### config.mk
export PLATFORM = ihp-sg13g2
export DESIGN_NAME = bus_txn_arbiter
export DESIGN_NICKNAME = d
export VERILOG_FILES = /design/src/rtl/bus_pkg.sv /design/src/rtl/arb_pick.sv /design/src/rtl/bus_txn_arbiter.sv
export SDC_FILE = /design/constraint.sdc
export NUM_CORES = 1
export LEC_CHECK = 0
export ABC_AREA = 1
export BUFFER_PORTS_ARGS = -buffer_cell sg13g2_buf_2
export CORE_AREA = 22 22 85 88
export CTS_BUF_LIST = sg13g2_buf_4 sg13g2_buf_8
export CTS_CLUSTER_DIAMETER = 40
export DETAILED_ROUTE_END_ITERATION = 7
export DIE_AREA = 0 0 107 110
export HOLD_SLACK_MARGIN = 0.03
export PLACE_DENSITY = 0.59
export SETUP_SLACK_MARGIN = 0.02
export SKIP_CTS_REPAIR_TIMING = 1
export SYNTH_ARGS = -nofsm -noshare
export SYNTH_HDL_FRONTEND = slang
export SYNTH_HIERARCHICAL = 1
export SYNTH_SLANG_ARGS = --single-unit
### constraint.sdc
create_clock -name clk -period 1.3 [get_ports clk]
set_clock_uncertainty 0.05 [all_clocks]
set_input_delay 0.26 -clock clk [delete_from_list [all_inputs] [get_ports clk]]
set_output_delay 0.26 -clock clk [all_outputs]
set_load 0.03 [all_outputs]
### src/rtl/bus_pkg.sv
// Shared definitions for the system-bus arbiters: state encoding,
// parameter defaults and the owner-index width helper.
package bus_pkg;

   typedef enum logic {
      ST_IDLE = 1'b0,
      ST_BUSY = 1'b1
   } state_t;

   localparam int N_MASTERS_DEF = 2;
   localparam int MAX_WAIT_DEF  = 8;

   // Never returns 0 so a 2-master index still has one bit.
   function automatic int idx_w(input int n);
      return (n <= 2) ? 1 : $clog2(n);
   endfunction

endpackage

### src/rtl/arb_pick.sv
// Combinational winner selection: lowest-index starved candidate if any,
// otherwise lowest-index candidate. Returns one-hot and index forms.
module arb_pick #(
   parameter int N  = 2,
   parameter int IW = 1
) (
   input  logic [N-1:0]  cand,
   input  logic [N-1:0]  starved,
   output logic [N-1:0]  win,
   output logic [IW-1:0] win_idx
);

   logic [N-1:0] urgent;
   logic [N-1:0] pool;
   logic         found;

   always_comb begin
      urgent  = cand & starved;
      pool    = (|urgent) ? urgent : cand;
      win     = '0;
      win_idx = '0;
      found   = 1'b0;
      for (int i = 0; i < N; i++) begin
         if (pool[i] && !found) begin
            win[i]  = 1'b1;
            win_idx = IW'(i);
            found   = 1'b1;
         end
      end
   end

endmodule

### src/rtl/bus_txn_arbiter.sv
// Transaction-holding bus arbiter with grant parking and per-master
// starvation counters; all outputs are flop-driven.
module bus_txn_arbiter
   import bus_pkg::*;
#(
   parameter int N_MASTERS = N_MASTERS_DEF,
   parameter int MAX_WAIT  = MAX_WAIT_DEF
) (
   input  logic                          clk,
   input  logic                          rst_n,
   input  logic [N_MASTERS-1:0]          req,
   input  logic                          slv_done,
   output logic [N_MASTERS-1:0]          grnt,
   output logic [idx_w(N_MASTERS)-1:0]   owner_id,
   output logic                          bus_busy
);

   localparam int IW = idx_w(N_MASTERS);
   localparam int CW = $clog2(MAX_WAIT + 1);
   localparam logic [N_MASTERS-1:0] GRNT_RST = {{(N_MASTERS-1){1'b0}}, 1'b1};

   state_t               state, state_nxt;
   logic [N_MASTERS-1:0] cand;
   logic [N_MASTERS-1:0] starved;
   logic [N_MASTERS-1:0] win;
   logic [IW-1:0]        win_idx;
   logic                 owner_req;
   logic                 arb_evt;
   logic                 load;
   logic [CW-1:0]        wait_cnt [N_MASTERS];

   // The finishing owner is excluded so it cannot immediately re-win.
   always_comb begin
      owner_req = |(req & grnt);
      cand      = (state == ST_BUSY) ? (req & ~grnt) : req;
      for (int i = 0; i < N_MASTERS; i++) begin
         starved[i] = (wait_cnt[i] == CW'(MAX_WAIT));
      end
   end

   arb_pick #(
      .N  (N_MASTERS),
      .IW (IW)
   ) u_pick (
      .cand    (cand),
      .starved (starved),
      .win     (win),
      .win_idx (win_idx)
   );

   always_ff @(posedge clk or negedge rst_n) begin
      if (!rst_n) state <= ST_IDLE;
      else        state <= state_nxt;
   end

   // slv_done takes precedence over a simultaneous owner request drop.
   always_comb begin
      state_nxt = state;
      case (state)
         ST_IDLE: if (|req) state_nxt = ST_BUSY;
         ST_BUSY: begin
            if (slv_done)        state_nxt = (|cand) ? ST_BUSY : ST_IDLE;
            else if (!owner_req) state_nxt = ST_IDLE;
         end
         default: state_nxt = ST_IDLE;
      endcase
   end

   always_comb begin
      arb_evt = ((state == ST_IDLE) && (|req)) || ((state == ST_BUSY) && slv_done);
      load    = arb_evt && (|cand);
   end

   always_ff @(posedge clk or negedge rst_n) begin
      if (!rst_n) begin
         grnt     <= GRNT_RST;
         owner_id <= '0;
      end else if (load) begin
         grnt     <= win;
         owner_id <= win_idx;
      end
   end

   always_ff @(posedge clk or negedge rst_n) begin
      if (!rst_n) begin
         for (int i = 0; i < N_MASTERS; i++) wait_cnt[i] <= '0;
      end else begin
         for (int i = 0; i < N_MASTERS; i++) begin
            if (!req[i]) begin
               wait_cnt[i] <= '0;
            end else if (arb_evt && cand[i]) begin
               if (win[i])                             wait_cnt[i] <= '0;
               else if (wait_cnt[i] != CW'(MAX_WAIT))  wait_cnt[i] <= wait_cnt[i] + 1'b1;
            end
         end
      end
   end

   assign bus_busy = (state == ST_BUSY);

endmodule

After elaboration in Yosys (flattened, before gate mapping)
Cells that the tools add are included.
{ "op_classes": {"bitwise": 5, "n_reduce_logical": 14, "eq_ne": 8, "n_addsub": 2, "mux": 17} }
{ "op_table": {"columns": ["operator", "n"], "rows": [
  ["$mux W4", 8],
  ["$add A4 B1 Y4 const B", 2],
  ["$eq A4 B4 Y1 const B", 2],
  ["$ne A4 B4 Y1 const B", 2],
  ["$reduce_or A2 Y1", 4],
  ["$and A2 B2 Y2", 3],
  ["$logic_and A1 B1 Y1", 6],
  ["$mux W1", 6],
  ["$ne A3 B1 Y1 const B", 2],
  ["$mux W2", 2],
  ["$ne A2 B1 Y1 const B", 2],
  ["$reduce_and A2 Y1", 2],
  ["$not A2 Y2", 1],
  ["$pmux W1 S2", 1],
  ["$logic_not A1 Y1", 1],
  ["$logic_or A1 B1 Y1", 1],
  ["$not A1 Y1", 1]
]} }
{ "totals": {"word_cells": 51, "register_bits": 12, "in_bits": 5, "out_inout_bits": 4} }

Depth between registers and ports, before layout
Gate-level depths: netlist of run 1.
{ "depth": {"ltp_word": 13, "depth_mapped": 13, "ltp_nobuf": 13} }

Hierarchy
The synthesis of run 1 kept the hierarchy.
{ "modules_own_cells": {"columns": ["module", "seq_area_each_um2", "area_per_inst_um2", "cells_each", "instances"], "rows": [
  ["bus_txn_arbiter", 587.9, 1311.8, 102, 1],
  ["arb_pick", 0.0, 65.3, 7, 1]
]} }

Worst setup path after synthesis of run 1
Ideal clock, no wire load.
{ "synth_path": {"path_type": "reg2reg", "start": "reg state (netlist: bus_busy)", "end": "reg wait_cnt[0] (netlist name)", "arrival_time_ns": 1.043, "t_required_ns": 1.132, "path_buffers": 1, "setup_time_ns": 0.118, "setup_slack_ns": 0.089, "stages_incl_launch_ff": 12, "synth_period_minus_slack_ns": 1.211, "path_cell_list": "dfrbpq_1 inv_2 nor2_1 nor2_1 a21oi_1 buf_1 inv_1 nand3_1 nand3_1 nand2_2 nand2_1 nand2_1"} }
{ "synth_between": {"elab_chain_cells": 11, "elab_cells_between_ends": 19, "cone_classes": "eq/ne (2); mux (7); bitwise (2); reduce/logical (8)"} }
{ "synth_rtl": {"columns": ["item", "line", "text"], "rows": [
  ["start, declared", "bus_txn_arbiter.sv:22", "state_t state, state_nxt;"],
  ["start signal, assigned", "bus_txn_arbiter.sv:53", "else state <= state_nxt;"],
  ["$mux W2 (*)", "bus_txn_arbiter.sv:35", "cand = (state == ST_BUSY) ? (req & ~grnt) : req;"],
  ["named net cand[0]", "bus_txn_arbiter.sv:23", "logic [N_MASTERS-1:0] cand;"],
  ["$and A2 B2 Y2", "arb_pick.sv:18", "urgent = cand & starved;"],
  ["$reduce_or A2 Y1", "arb_pick.sv:19", "pool = (|urgent) ? urgent : cand;"],
  ["$mux W2 (*)", "arb_pick.sv:19", null],
  ["$mux W1", "arb_pick.sv:24", "if (pool[i] && !found) begin"],
  ["$logic_not A1 Y1", "arb_pick.sv:24", null],
  ["$logic_and A1 B1 Y1 (*)", "arb_pick.sv:24", null],
  ["$mux W1 (*)", null, null],
  ["named net win_idx", "bus_txn_arbiter.sv:26", "logic [IW-1:0] win_idx;"],
  ["$mux W4", "bus_txn_arbiter.sv:92", "if (win[i]) wait_cnt[i] <= '0;"],
  ["$mux W4", "bus_txn_arbiter.sv:91", "end else if (arb_evt && cand[i]) begin"],
  ["$mux W4", "bus_txn_arbiter.sv:89", "if (!req[i]) begin"],
  ["end signal, assigned by index", "bus_txn_arbiter.sv:90", "wait_cnt[i] <= '0;"],
  ["end signal, assigned by index", "bus_txn_arbiter.sv:92", null],
  ["end, declared", "bus_txn_arbiter.sv:30", "logic [CW-1:0] wait_cnt [N_MASTERS];"]
]} }
Mark *: on every way through the listed nets, which the timed path passes. The rest lies on a longest branch. The select of a mux whose other input is x is not followed.
A chain may end at the register's enable or synchronous reset.

Final worst setup path of run 1
{ "layout_path": {"start": "reg wait_cnt[2] (netlist name)", "end": "reg wait_cnt[5] (netlist name)"} }
{ "layout_between": {"elab_chain_cells": 8, "elab_cells_between_ends": 10, "cone_classes": "eq/ne (2); mux (5); bitwise (1); reduce/logical (2)"} }
{ "layout_rtl": {"columns": ["item", "line", "text"], "rows": [
  ["$eq A4 B4 Y1 (*)", "bus_txn_arbiter.sv:37", "starved[i] = (wait_cnt[i] == CW'(MAX_WAIT));"],
  ["named net starved[1]", "bus_txn_arbiter.sv:24", "logic [N_MASTERS-1:0] starved;"],
  ["$and A2 B2 Y2 (*)", "arb_pick.sv:18", null],
  ["$reduce_or A2 Y1 (*)", "arb_pick.sv:19", null],
  ["$mux W2 (*)", "arb_pick.sv:19", null],
  ["$mux W1 (*)", "arb_pick.sv:24", null],
  ["named net win[0]", "bus_txn_arbiter.sv:25", "logic [N_MASTERS-1:0] win;"],
  ["$mux W4", "bus_txn_arbiter.sv:92", null],
  ["$mux W4", "bus_txn_arbiter.sv:91", null],
  ["$mux W4", "bus_txn_arbiter.sv:89", null]
]} }
Marks and branches as above.

==> summary.txt, run 1 <==
Placement
  • Port Buffers: 8
  • Placement Setup Slack: 0.02593 ns
  • Gp weighted congestion: 0.4531
  • Dpl hpwl: 1.785 mm

Logic synthesis
  • Syn avg cell area: 12.63 µm²
  • Synthesized area: 1377 µm²
  • Seq/Total Area, Yosys: 42.69%
  • Leading cell types by count after synthesis: nand2_1 (25), nor2_1 (14), dfrbpq_1 (12), nand3_1 (12), inv_1 (11)
  • Top cell type's share of synthesized area: 42.69%
  • Synth Net Count: 114
  • Top cells by area, synth: dfrbpq_1 (43%), nand2_1 (13%), nand3_1 (7.9%), nor2_1 (7.4%), nand2_2 (6.3%)
  • Synth unique cells: 15
  • Yosys warns: 4
  • Main flop type after synthesis: dfrbpq_1
  • Mapped Cells: 109
  • Synth area leader: dfrbpq_1
  • Most frequent cell after synthesis: nand2_1
  • Yosys reg bits: 12

Worst setup path
  • Slowest cell on crit path: dfrbpq_1
  • CP Class: flop to flop
  • Crit path launch type: flop
  • CP Cell Sequence: nor2_2, and2_1, nand2_2, nor2b_2, nor2b_2, inv_1, nand3_1, nand3_1, buf_2, nand2_2, nand2_1, nand2_1
  • Crit path largest cell delay: 0.21 ns
  • Arrival @ worst endpoint: 1.17 ns
  • CP endpoint kind: flop
  • CP max FO: 5
  • Worst path required time: 1.31 ns
  • CP delay by family, top: simple AND/OR/NAND/NOR gates
  • CP bufs+invs: 2

Pwr
  • Flop pwr share: 54.0%
  • Peak VDD IR: 3067 µV
  • Leak Pwr: 0.1588 µW
  • Logic pwr share: 34.0%
  • Psw: 414.7 µW
  • Internal power: 914.5 µW
  • Switching Fraction: 31.20%
  • Clk pwr share: 12.1%
  • PwrDens: 832.6 nW/µm²

Floorplanning
  • Core box area: 4041 µm²
  • Die W: 107 µm
  • IO Pins: 9
  • Die ar.: 11770 µm²
  • Tap cells: 0
  • Initial Utilization: 34.08%
  • Row count: 17
  • Die Ht: 110 µm

Timing
  • Slew HR: 91.10%
  • Final hold vios: 0
  • Worst hold margin: 0.2433 ns
  • Tmin final: 1.162 ns
  • Max-fanout violation count: 0
  • RSZ-0062 raised after global routing: no
  • Peak Freq: 0.8609 GHz
  • Worst Tran Pin Value: 0.2232 ns
  • Final Cycle Share: 89.35%
  • Fin. max-slew vios: 0
  • Setup-failing EPs final: 0
  • Setup TNS after final layout: 0 ns
  • Fin worst setup slack: 0.1384 ns

Global route
  • First-pass GRT wire length: 3.787 mm
  • Vias in the first global route: 697
  • Grt total ovfl: 0
  • Metal2 usage: 7.312%
  • Initial antenna violation count: 0
  • Largest net degree at the start of global routing: 9
  • GR peak layer: Metal2
  • Global routing usage on Metal4: 0.08170%
  • Metal3 GRT Util: 4.268%
  • Tot GR Track Use: 2.830%

Layout
  • Ant diodes: 0
  • Fin nets: 136
  • P&R area growth vs syn: 15.94%
  • Share of layout cells above drive strength 1: 28.68%

Clock network
  • CTS Buf Count: 3
  • CTS clk-pin slew, worst paths: 0.04 ns
  • Max clock buf depth: 2
  • Clock Latency Late Sink: 0.17 ns
  • Root Buffer: buf_4
  • CTS Sinks: 12
  • TritonCTS clock tree: built
  • H-tree lvl count: 1

Route
  • Detailed Route Iter0 Violations: 37
  • Routed Antenna Nets: 0
  • Post-route DRC: 0
  • Total Wirelength: 2.178 mm
  • Vias: 695
  • Vias per cell: 5.388
  • Pre-antenna DRT Iters: 4
  • Wire per inst: 16.88 µm

Hold path
  • Hold WC Path Type: flop to flop

Run
  • Maxcap violations: 0

Outcome
  • Status: completed
## per-layer routing
metal | wire length [µm] | up-vias
Metal2 | 1140 | 286
Metal3 | 932 | 18
Metal4 | 105 | 0
Metal5 | 0 | -
Metal1 | - | 391
## layout make-up
cell class	count	area, µm²
clock buffer	3	43.55
fill	267	2444
multi-input combinational	81	711.2
inverter	15	101.6
timing repair buffer	18	148.8
sequential	12	591.5
## state kept, by name (all words and copies together) (netlist names)
name and count:
wait_cnt 8, grnt 2, bus_busy 1, owner_id 1
## power groups by stage
stage               Clock, µW  Sequential [µW]  Combinational [µW]
floorplan                   0              737                 261
global placement            0              712                 436
detailed placement          0              714                 438
CTS                       166              707                 441
global route              180              728                 513
finish                    160              718                 451
## metrics by stage
step,util [%],total power [µW],std cells,area (µm²)
after floorplan,-,997.4,109,1377
after global placement,37.58,1148,126,1519
after detailed placement,37.58,1152,126,1519
after CTS,38.66,1314,129,1562
after global routing,39.52,1421,129,1597
final,39.52,1329,129,1597
## logic make-up (layout without fill, tap and decap cells)
family	Yosys count	in the layout	synth area share (%)
simple gates	74	74	44.93
flops	12	12	42.69
compound gates	7	7	4.611
buf+inv	16	36	7.773
## worst paths after layout
kind                                   from     endpoint  slack, ns  cells past startpoint
worst min register to register     owner_id     owner_id       0.24                      2
worst max-delay path            wait_cnt[2]  wait_cnt[5]       0.14                     12
worst min-delay path               owner_id     owner_id       0.24                      2
max in group asynchronous             rst_n  wait_cnt[7]       0.66                      2
worst max register to register  wait_cnt[2]  wait_cnt[5]       0.14                     12
min in group asynchronous             rst_n  wait_cnt[3]       0.25                      1
## worst register-to-register path, stage delays in order, from the launching register on
cell	delay [ns]
dfrbpq_1	0.21
nor2_2	0.07
and2_1	0.10
nand2_2	0.07
nor2b_2	0.06
nor2b_2	0.04
inv_1	0.04
nand3_1	0.08
nand3_1	0.05
buf_2	0.10
nand2_2	0.08
nand2_1	0.05
nand2_1	0.05
## cell usage in the layout, fill, tap and decap left out
cell	synthesis	routed
buf_2	0	10
nor2b_2	1	2
a21oi_2	0	1
and2_1	4	3
o21ai_1	6	6
nand2_2	8	8
nor2_1	14	9
nor3_1	6	6
nor2b_1	4	3
inv_2	1	2
inv_4	3	3
nand3_1	12	12
nor2_2	0	5
dfrbpq_1	12	10
buf_4	0	3
buf_1	1	8
inv_1	11	10
dfrbpq_2	0	2
and2_2	0	1
nand2_1	25	25
No activity file was read; power rests on OpenSTA's default activity.
==> inputs of run 2 (changes only) <==
--- a/config.mk
+++ b/config.mk
@@ -6,14 +6,14 @@
 export NUM_CORES = 1
 export LEC_CHECK = 0
 export ABC_AREA = 1
-export BUFFER_PORTS_ARGS = -buffer_cell sg13g2_buf_2
 export CORE_AREA = 22 22 85 88
 export CTS_BUF_LIST = sg13g2_buf_4 sg13g2_buf_8
 export CTS_CLUSTER_DIAMETER = 40
 export DETAILED_ROUTE_END_ITERATION = 7
 export DIE_AREA = 0 0 107 110
+export DONT_BUFFER_PORTS = 1
 export HOLD_SLACK_MARGIN = 0.03
-export PLACE_DENSITY = 0.59
+export PLACE_DENSITY = 0.56
 export SETUP_SLACK_MARGIN = 0.02
 export SKIP_CTS_REPAIR_TIMING = 1
 export SYNTH_ARGS = -nofsm -noshare
==> run 2 against run 1 <==
- hold slack worse by 0.11 ns
- maximum frequency hardly changed
- sequential power increased by 1%
- core utilization shrank 2.2 points
- combinational power down 6.4%
- non-clock buffer count decreased by 11
- worst setup slack is essentially flat
- critical path depth grew 1
- final cell count shrank 8.5%
- register-to-register slack about the same
- total power down 1.6%
- first-iteration DRC count increased by 16%
==> summary.txt, run 2 (synthesis gave the netlist of run 1 again) <==
Outcome
  • Status: completed

Global route
  • Tot GR Track Use: 2.786% (-0.045 points)
  • Global routing usage on Metal4: 0% (-0.082 points)
  • GR peak layer: Metal2
  • Vias in the first global route: 642 (-7.9%)
  • First-pass GRT wire length: 3.585 mm (-5.3%)
  • Grt total ovfl: 0 (unchanged)
  • Initial antenna violation count: 0 (unchanged)
  • Largest net degree at the start of global routing: 13 (+4)
  • Metal3 GRT Util: 4.172% (-0.096 points)
  • Metal2 usage: 7.312% (unchanged)

Layout
  • Ant diodes: 0 (unchanged)
  • Largest register by flop count: wait_cnt
  • Most frequent cells in the layout: nand2_1 (25), nand3_1 (12), inv_1 (10), nor2_1 (10), dfrbpq_1 (9)
  • Largest register FFs: 8 (unchanged)
  • FF/Latch Area: 593.3 µm² (+0.31%)
  • Share of layout cells above drive strength 1: 25.42% (-3.3 points)
  • Commonest non-fill, non-tap cell in the layout: nand2_1
  • End-of-flow core utilization: 37.31% (-2.2 points)
  • P&R area growth vs syn: 9.486%
  • Fin nets: 125 (-8.1%)
  • Final Non-Filler Cells: 118 (-8.5%)
  • Multi-input gate area: 707.6 µm² (-0.51%)
  • Fill cells: 279 (+4.5%)
  • Top flop regs: wait_cnt x8, grnt x2

Floorplanning
  • Row count: 17 (unchanged)
  • IO Pins: 9 (unchanged)
  • Core box area: 4041 µm² (unchanged)
  • Die ar.: 11770 µm² (unchanged)
  • Tap cells: 0 (unchanged)
  • Die W: 107 µm (unchanged)
  • Initial Utilization: 34.08% (unchanged)
  • Die Ht: 110 µm (unchanged)

Pwr
  • Leak Pwr: 0.1607 µW (+1.2%)
  • Switching Fraction: 31.10% (-0.10 points)
  • Internal power: 901.5 µW (-1.4%)
  • PwrDens: 867.9 nW/µm² (+4.2%)
  • Flop pwr share: 55.4% (+1.4 points)
  • Clk pwr share: 12.3% (+0.2 points)
  • Peak VDD IR: 3940 µV (+28%)
  • Psw: 406.9 µW (-1.9%)
  • Logic pwr share: 32.2% (-1.8 points)

Timing
  • Worst Tran Pin Value: 0.1579 ns (-0.06528 ns)
  • Tmin final: 1.162 ns (+0.0001670 ns)
  • Final hold vios: 0 (unchanged)
  • Setup-failing EPs final: 0 (unchanged)
  • Fin. max-slew vios: 0 (unchanged)
  • Peak Freq: 0.8608 GHz (about the same)
  • RSZ-0062 raised after global routing: no
  • Fin worst setup slack: 0.1383 ns (-0.0001670 ns)
  • Slew HR: 93.70% (+2.6 points)
  • Max-fanout violation count: 0 (unchanged)
  • Worst hold margin: 0.1334 ns (-0.1099 ns)
  • Final Cycle Share: 89.36% (about the same)

Worst setup path
  • R2r setup slk: 0.14 ns (about the same)
  • Crit path launch type: flop
  • CP Class: flop to flop
  • Arrival @ worst endpoint: 1.17 ns (about the same)
  • CP endpoint kind: flop
  • CP max FO: 5 (unchanged)
  • Worst path required time: 1.31 ns (about the same)

Clock network
  • Root Buffer: buf_4
  • TritonCTS clock tree: built
  • CTS clk-pin slew, worst paths: 0.04 ns (about the same)
  • H-tree lvl count: 1 (unchanged)
  • CTS Sinks: 12 (unchanged)
  • CTS Buf Count: 3 (unchanged)
  • Clock Latency Late Sink: 0.17 ns (about the same)
  • Max clock buf depth: 2 (unchanged)

Route
  • Post-route DRC: 0 (unchanged)
  • Metal2 Wirelength: 1.247 mm (+9.4%)
  • Vias per cell: 5.585 (+3.7%)
  • Pre-antenna DRT Iters: 4 (unchanged)
  • Total Wirelength: 2.212 mm (+1.6%)
  • WL Metal4: 31 µm (-70%)
  • Wire per inst: 18.75 µm (+11%)
  • Routed Antenna Nets: 0 (unchanged)
  • Metal3 Wirelength: 934 µm (+0.21%)
  • Detailed Route Iter0 Violations: 43 (+16%)
  • Vias: 659 (-5.2%)

Placement
  • Dpl cells: 113 (-10%)
  • Gp weighted congestion: 0.4531 (unchanged)
  • Dpl hpwl: 1.705 mm (-4.5%)
  • Port Buffers: 0 (-8)
  • Placement Setup Slack: -0.03934 ns (-0.06527 ns)

Hold path
  • Hold WC Path Type: input pin to asynchronous set/reset pin

Run
  • Maxcap violations: 0 (unchanged)
-- run 2: layer usage --
layer | up-vias | share of wire, %
Metal1 | 371 | -
Metal2 | 280 | 56
Metal3 | 8 | 42
Metal4 | 0 | 1.4
Metal5 | - | 0
-- run 2: power by group through the flow --
stage	registers (µW)	logic [µW]	clock network (µW)
2_1_floorplan	737	261	0
3_3_place_gp	723	375	0
3_5_place_dp	727	377	0
4_1_cts	720	378	170
5_1_grt	738	478	180
6_report	726	422	161
-- run 2: cell type report --
class / count / share of cell area, %
Clock buffer: 3 / 2.888
Inverter: 15 / 6.739
Multi-Input combinational cell: 81 / 46.93
Sequential cell: 12 / 39.35
Timing Repair Buffer: 7 / 4.091
-- run 2: critical path, cell delays in order (launching register included) --
cell	delay (ns)
dfrbpq_2	0.21
inv_1	0.04
nor2_2	0.05
and2_1	0.10
nand2_2	0.07
nor2b_2	0.06
nor2b_2	0.04
inv_1	0.04
nand3_1	0.07
nand3_1	0.05
buf_4	0.10
nand2_2	0.07
nand2_1	0.04
nand2_1	0.05
-- run 2: final timing paths --
kind / startpoint / endpoint / depth (start not counted)
setup reg to reg: wait_cnt[3] / wait_cnt[7] / 13
max in group asynchronous: rst_n / wait_cnt[6] / 0
hold / removal: rst_n / wait_cnt[4] / 0
setup / recovery: wait_cnt[3] / wait_cnt[7] / 13
min in group clk: req[0] / wait_cnt[4] / 2
hold reg to reg: grnt[0] / grnt[0] / 2
-- run 2: stage by stage --
step | instance area [µm²] | setup TNS (ns) | total power (µW)
after floorplan | 1377 | 0 | 997.4
after global placement | 1406 | -0.01587 | 1099
after detailed placement | 1406 | -0.1379 | 1104
after CTS | 1450 | -0.2346 | 1268
after global routing | 1508 | 0 | 1396
final | 1508 | 0 | 1309
==> inputs of run 3 (changes only) <==
--- a/config.mk
+++ b/config.mk
@@ -13,10 +13,8 @@
 export DIE_AREA = 0 0 107 110
 export DONT_BUFFER_PORTS = 1
 export HOLD_SLACK_MARGIN = 0.03
-export PLACE_DENSITY = 0.56
+export PLACE_DENSITY = 0.52
 export SETUP_SLACK_MARGIN = 0.02
-export SKIP_CTS_REPAIR_TIMING = 1
 export SYNTH_ARGS = -nofsm -noshare
 export SYNTH_HDL_FRONTEND = slang
-export SYNTH_HIERARCHICAL = 1
 export SYNTH_SLANG_ARGS = --single-unit
==> run 3 against run 2 <==
- total power rose by 2.3%
- clock power grew 3%
- register-to-register slack better by 0.13 ns
- critical path type unchanged
- critical endpoint is now wait_cnt[3]
==> summary.txt, run 3 <==
Layout
  • End-of-flow core utilization: 32.38% (-4.9 points)
  • Largest register by flop count: wait_cnt
  • Share of layout cells above drive strength 1: 13.86% (-12 points)
  • Fin nets: 107 (-14%)
  • Most frequent cells in the layout: nand2_1 (22), nor2_1 (20), dfrbpq_1 (11)
  • P&R area growth vs syn: 5.102%
  • Largest register FFs: 8 (unchanged)
  • Commonest non-fill, non-tap cell in the layout: nand2_1
  • Ant diodes: 0 (unchanged)

Clock network
  • Max clock buf depth: 2 (unchanged)
  • CTS Buf Count: 3 (unchanged)
  • Clock Latency Late Sink: 0.17 ns (about the same)
  • Post CTS Setup Buffer Count: 0
  • CTS Sinks: 11 (-1)
  • Root Buffer: buf_4
  • H-tree lvl count: 1 (unchanged)
  • CTS clk-pin slew, worst paths: 0.05 ns (about the same)
  • Post-cts resize count: 0
  • Hold buffer count at CTS: 0
  • TritonCTS clock tree: built

Worst setup path
  • Crit path launch type: flop
  • CP max FO: 6 (+1)
  • Arrival @ worst endpoint: 1.03 ns (-0.14 ns)
  • CP Class: flop to flop
  • Worst path required time: 1.30 ns (about the same)
  • CP endpoint kind: flop

Floorplanning
  • Initial Utilization: 30.80% (-3.3 points)
  • Core box area: 4041 µm² (unchanged)
  • Tap cells: 0 (unchanged)
  • Die ar.: 11770 µm² (unchanged)
  • IO Pins: 9 (unchanged)
  • Row count: 17 (unchanged)
  • Die Ht: 110 µm (unchanged)
  • Die W: 107 µm (unchanged)

Route
  • Metal2 Wirelength: 1.039 mm (-17%)
  • Vias: 589 (-11%)
  • Metal3 Wirelength: 872 µm (-6.6%)
  • Vias per cell: 5.832 (+4.4%)
  • Total Wirelength: 1.949 mm (-12%)
  • Post-route DRC: 0 (unchanged)
  • WL Metal4: 37 µm (+19%)
  • Detailed Route Iter0 Violations: 35 (-19%)
  • Routed Antenna Nets: 0 (unchanged)
  • Wire per inst: 19.30 µm (+2.9%)
  • Pre-antenna DRT Iters: 4 (unchanged)

Logic synthesis
  • Top cell type's share of synthesized area: 43.29% (+0.61 points)
  • Synthesized area: 1245 µm² (-9.6%)
  • Compound-Gate Fraction of Synth Area: 7.289% (+2.7 points)
  • Largest family of logic cells by synthesized area: simple AND/OR/NAND/NOR gates
  • Synth Net Count: 100 (-12%)
  • Yosys warns: 1 (-3)
  • Mapped Cells: 95 (-13%)
  • Post-synthesis share of cell area spent on and, or, nand and nor gates: 38.48% (-6.4 points)
  • Yosys reg bits: 11 (-1)
  • Seq/Total Area, Yosys: 43.29% (+0.61 points)
  • Xor and xnor fraction of the mapped netlist area: 4.665% (+4.7 points)
  • Most frequent cell after synthesis: nand2_1
  • Main flop type after synthesis: dfrbpq_1
  • Post-synthesis mux area share: 0% (unchanged)
  • Top cells by area, synth: dfrbpq_1 (43%), nand2_1 (13%), nor2_1 (12%), xnor2_1 (4.7%), a21oi_1 (3.6%)
  • Synth unique cells: 19 (+4)
  • Syn avg cell area: 13.10 µm² (+3.7%)
  • Leading cell types by count after synthesis: nand2_1 (22), nor2_1 (20), dfrbpq_1 (11), inv_1 (7)
  • Synth area leader: dfrbpq_1

Outcome
  • Status: completed

Timing
  • Setup-failing EPs final: 0 (unchanged)
  • Worst hold margin: 0.1280 ns (-0.005430 ns)
  • RSZ-0062 raised after global routing: no
  • Final Cycle Share: 79.41% (-10 points)
  • Worst Tran Pin Value: 0.2086 ns (+0.05070 ns)
  • Fin. max-slew vios: 0 (unchanged)
  • Slew HR: 91.68% (-2.0 points)
  • Peak Freq: 0.9687 GHz (+13%)
  • Max-fanout violation count: 0 (unchanged)
  • Setup TNS after final layout: 0 ns (unchanged)
  • Final hold vios: 0 (unchanged)
  • Tmin final: 1.032 ns (-0.1295 ns)

Global route
  • Largest net degree at the start of global routing: 12 (-1)
  • Initial antenna violation count: 0 (unchanged)
  • Tot GR Track Use: 2.651% (-0.13 points)
  • Vias in the first global route: 605 (-5.8%)
  • Grt total ovfl: 0 (unchanged)
  • First-pass GRT wire length: 3.384 mm (-5.6%)

Pwr
  • Leak Pwr: 0.1740 µW (+8.3%)
  • Psw: 452.6 µW (+11%)
  • Logic pwr share: 35.1% (+2.9 points)
  • Flop pwr share: 52.5% (-2.9 points)
  • Peak VDD IR: 7960 µV (+100%)
  • Internal power: 885.5 µW (-1.8%)
  • Switching Fraction: 33.82% (+2.7 points)
  • PwrDens: 1023 nW/µm² (+18%)
  • Clk pwr share: 12.4% (about the same)

Run
  • Maxcap violations: 0 (unchanged)

Hold path
  • Hold WC Path Type: input pin to asynchronous set/reset pin

Placement
  • Port Buffers: 0 (unchanged)
  • Gp weighted congestion: 0.4649 (+2.6%)
  • Dpl hpwl: 1.562 mm (-8.4%)
-- run 3: cell types whose count changed after synthesis, moves of 5 or more --
cell	before	now
nand2_2	8	2
nor2_1	14	20
nor3_1	6	1
nand3_1	12	5
-- run 3: cell type report --
type                            count  area [µm²]
Multi-Input combinational cell     72       627.8
Inverter                           11       70.76
Clock buffer                        3       43.55
Sequential cell                    11       538.9
Clock inverter                      1       5.443
Timing Repair Buffer                3       21.77
Fill cell                         278        2732
-- run 3: metal layers --
layer | part of all wire, % | GRT usage, % | up-vias
Metal1 | - | - | 321
Metal2 | 53 | 6.168 | 259
Metal3 | 45 | 4.522 | 9
Metal4 | 1.9 | 0.08170 | 0
Metal5 | 0 | 0 | -
-- run 3: cells by family (layout without fill, tap and decap cells) --
logic type,count (synthesis),after routing
XOR/XNOR,4,4
buffers and inverters,12,18
flip-flops,11,11
AND/OR/NAND/NOR,59,59
AO/OA/AOI/OAI,9,9
-- run 3: path summary, 6_finish.rpt --
check | startpoint | endpoint | slack (ns) | cells after the start
worst max-delay path | bus_busy | wait_cnt[3] | 0.27 | 6
worst min-delay path | rst_n | wait_cnt[4] | 0.13 | 0
worst max register to register | bus_busy | wait_cnt[3] | 0.27 | 6
worst min register to register | wait_cnt[2] | wait_cnt[2] | 0.25 | 2
max in group asynchronous | rst_n | wait_cnt[3] | 1.04 | 0
min in group clk | req[0] | wait_cnt[7] | 0.14 | 2
-- run 3: power groups by stage --
stage               Combinational [µW]  Clock (µW)  Sequential [µW]
floorplan                          357           0              725
finish                             470         166              703
detailed placement                 473           0              712
CTS                                475         168              706
global route                       536         183              720
global placement                   474           0              711
-- run 3: critical path: stages, from the launching register on --
cell	delay, ns
dfrbpq_1	0.24
nand3_1	0.16
nand2_2	0.07
nand3_1	0.19
nand2_2	0.09
nor2_1	0.05
nor2_1	0.05
-- run 3: per-stage QoR --
| stage | instance area, µm² | worst slack, ns | total power, µW | cells |
|---|---|---|---|---|
| after floorplan | 1245 | 0.2967 | 1083 | 95 |
| after global placement | 1259 | 0.2666 | 1185 | 97 |
| after detailed placement | 1259 | 0.2568 | 1185 | 97 |
| after CTS | 1308 | 0.2721 | 1349 | 101 |
| after global routing | 1308 | 0.1372 | 1439 | 101 |
| final | 1308 | 0.2677 | 1338 | 101 |
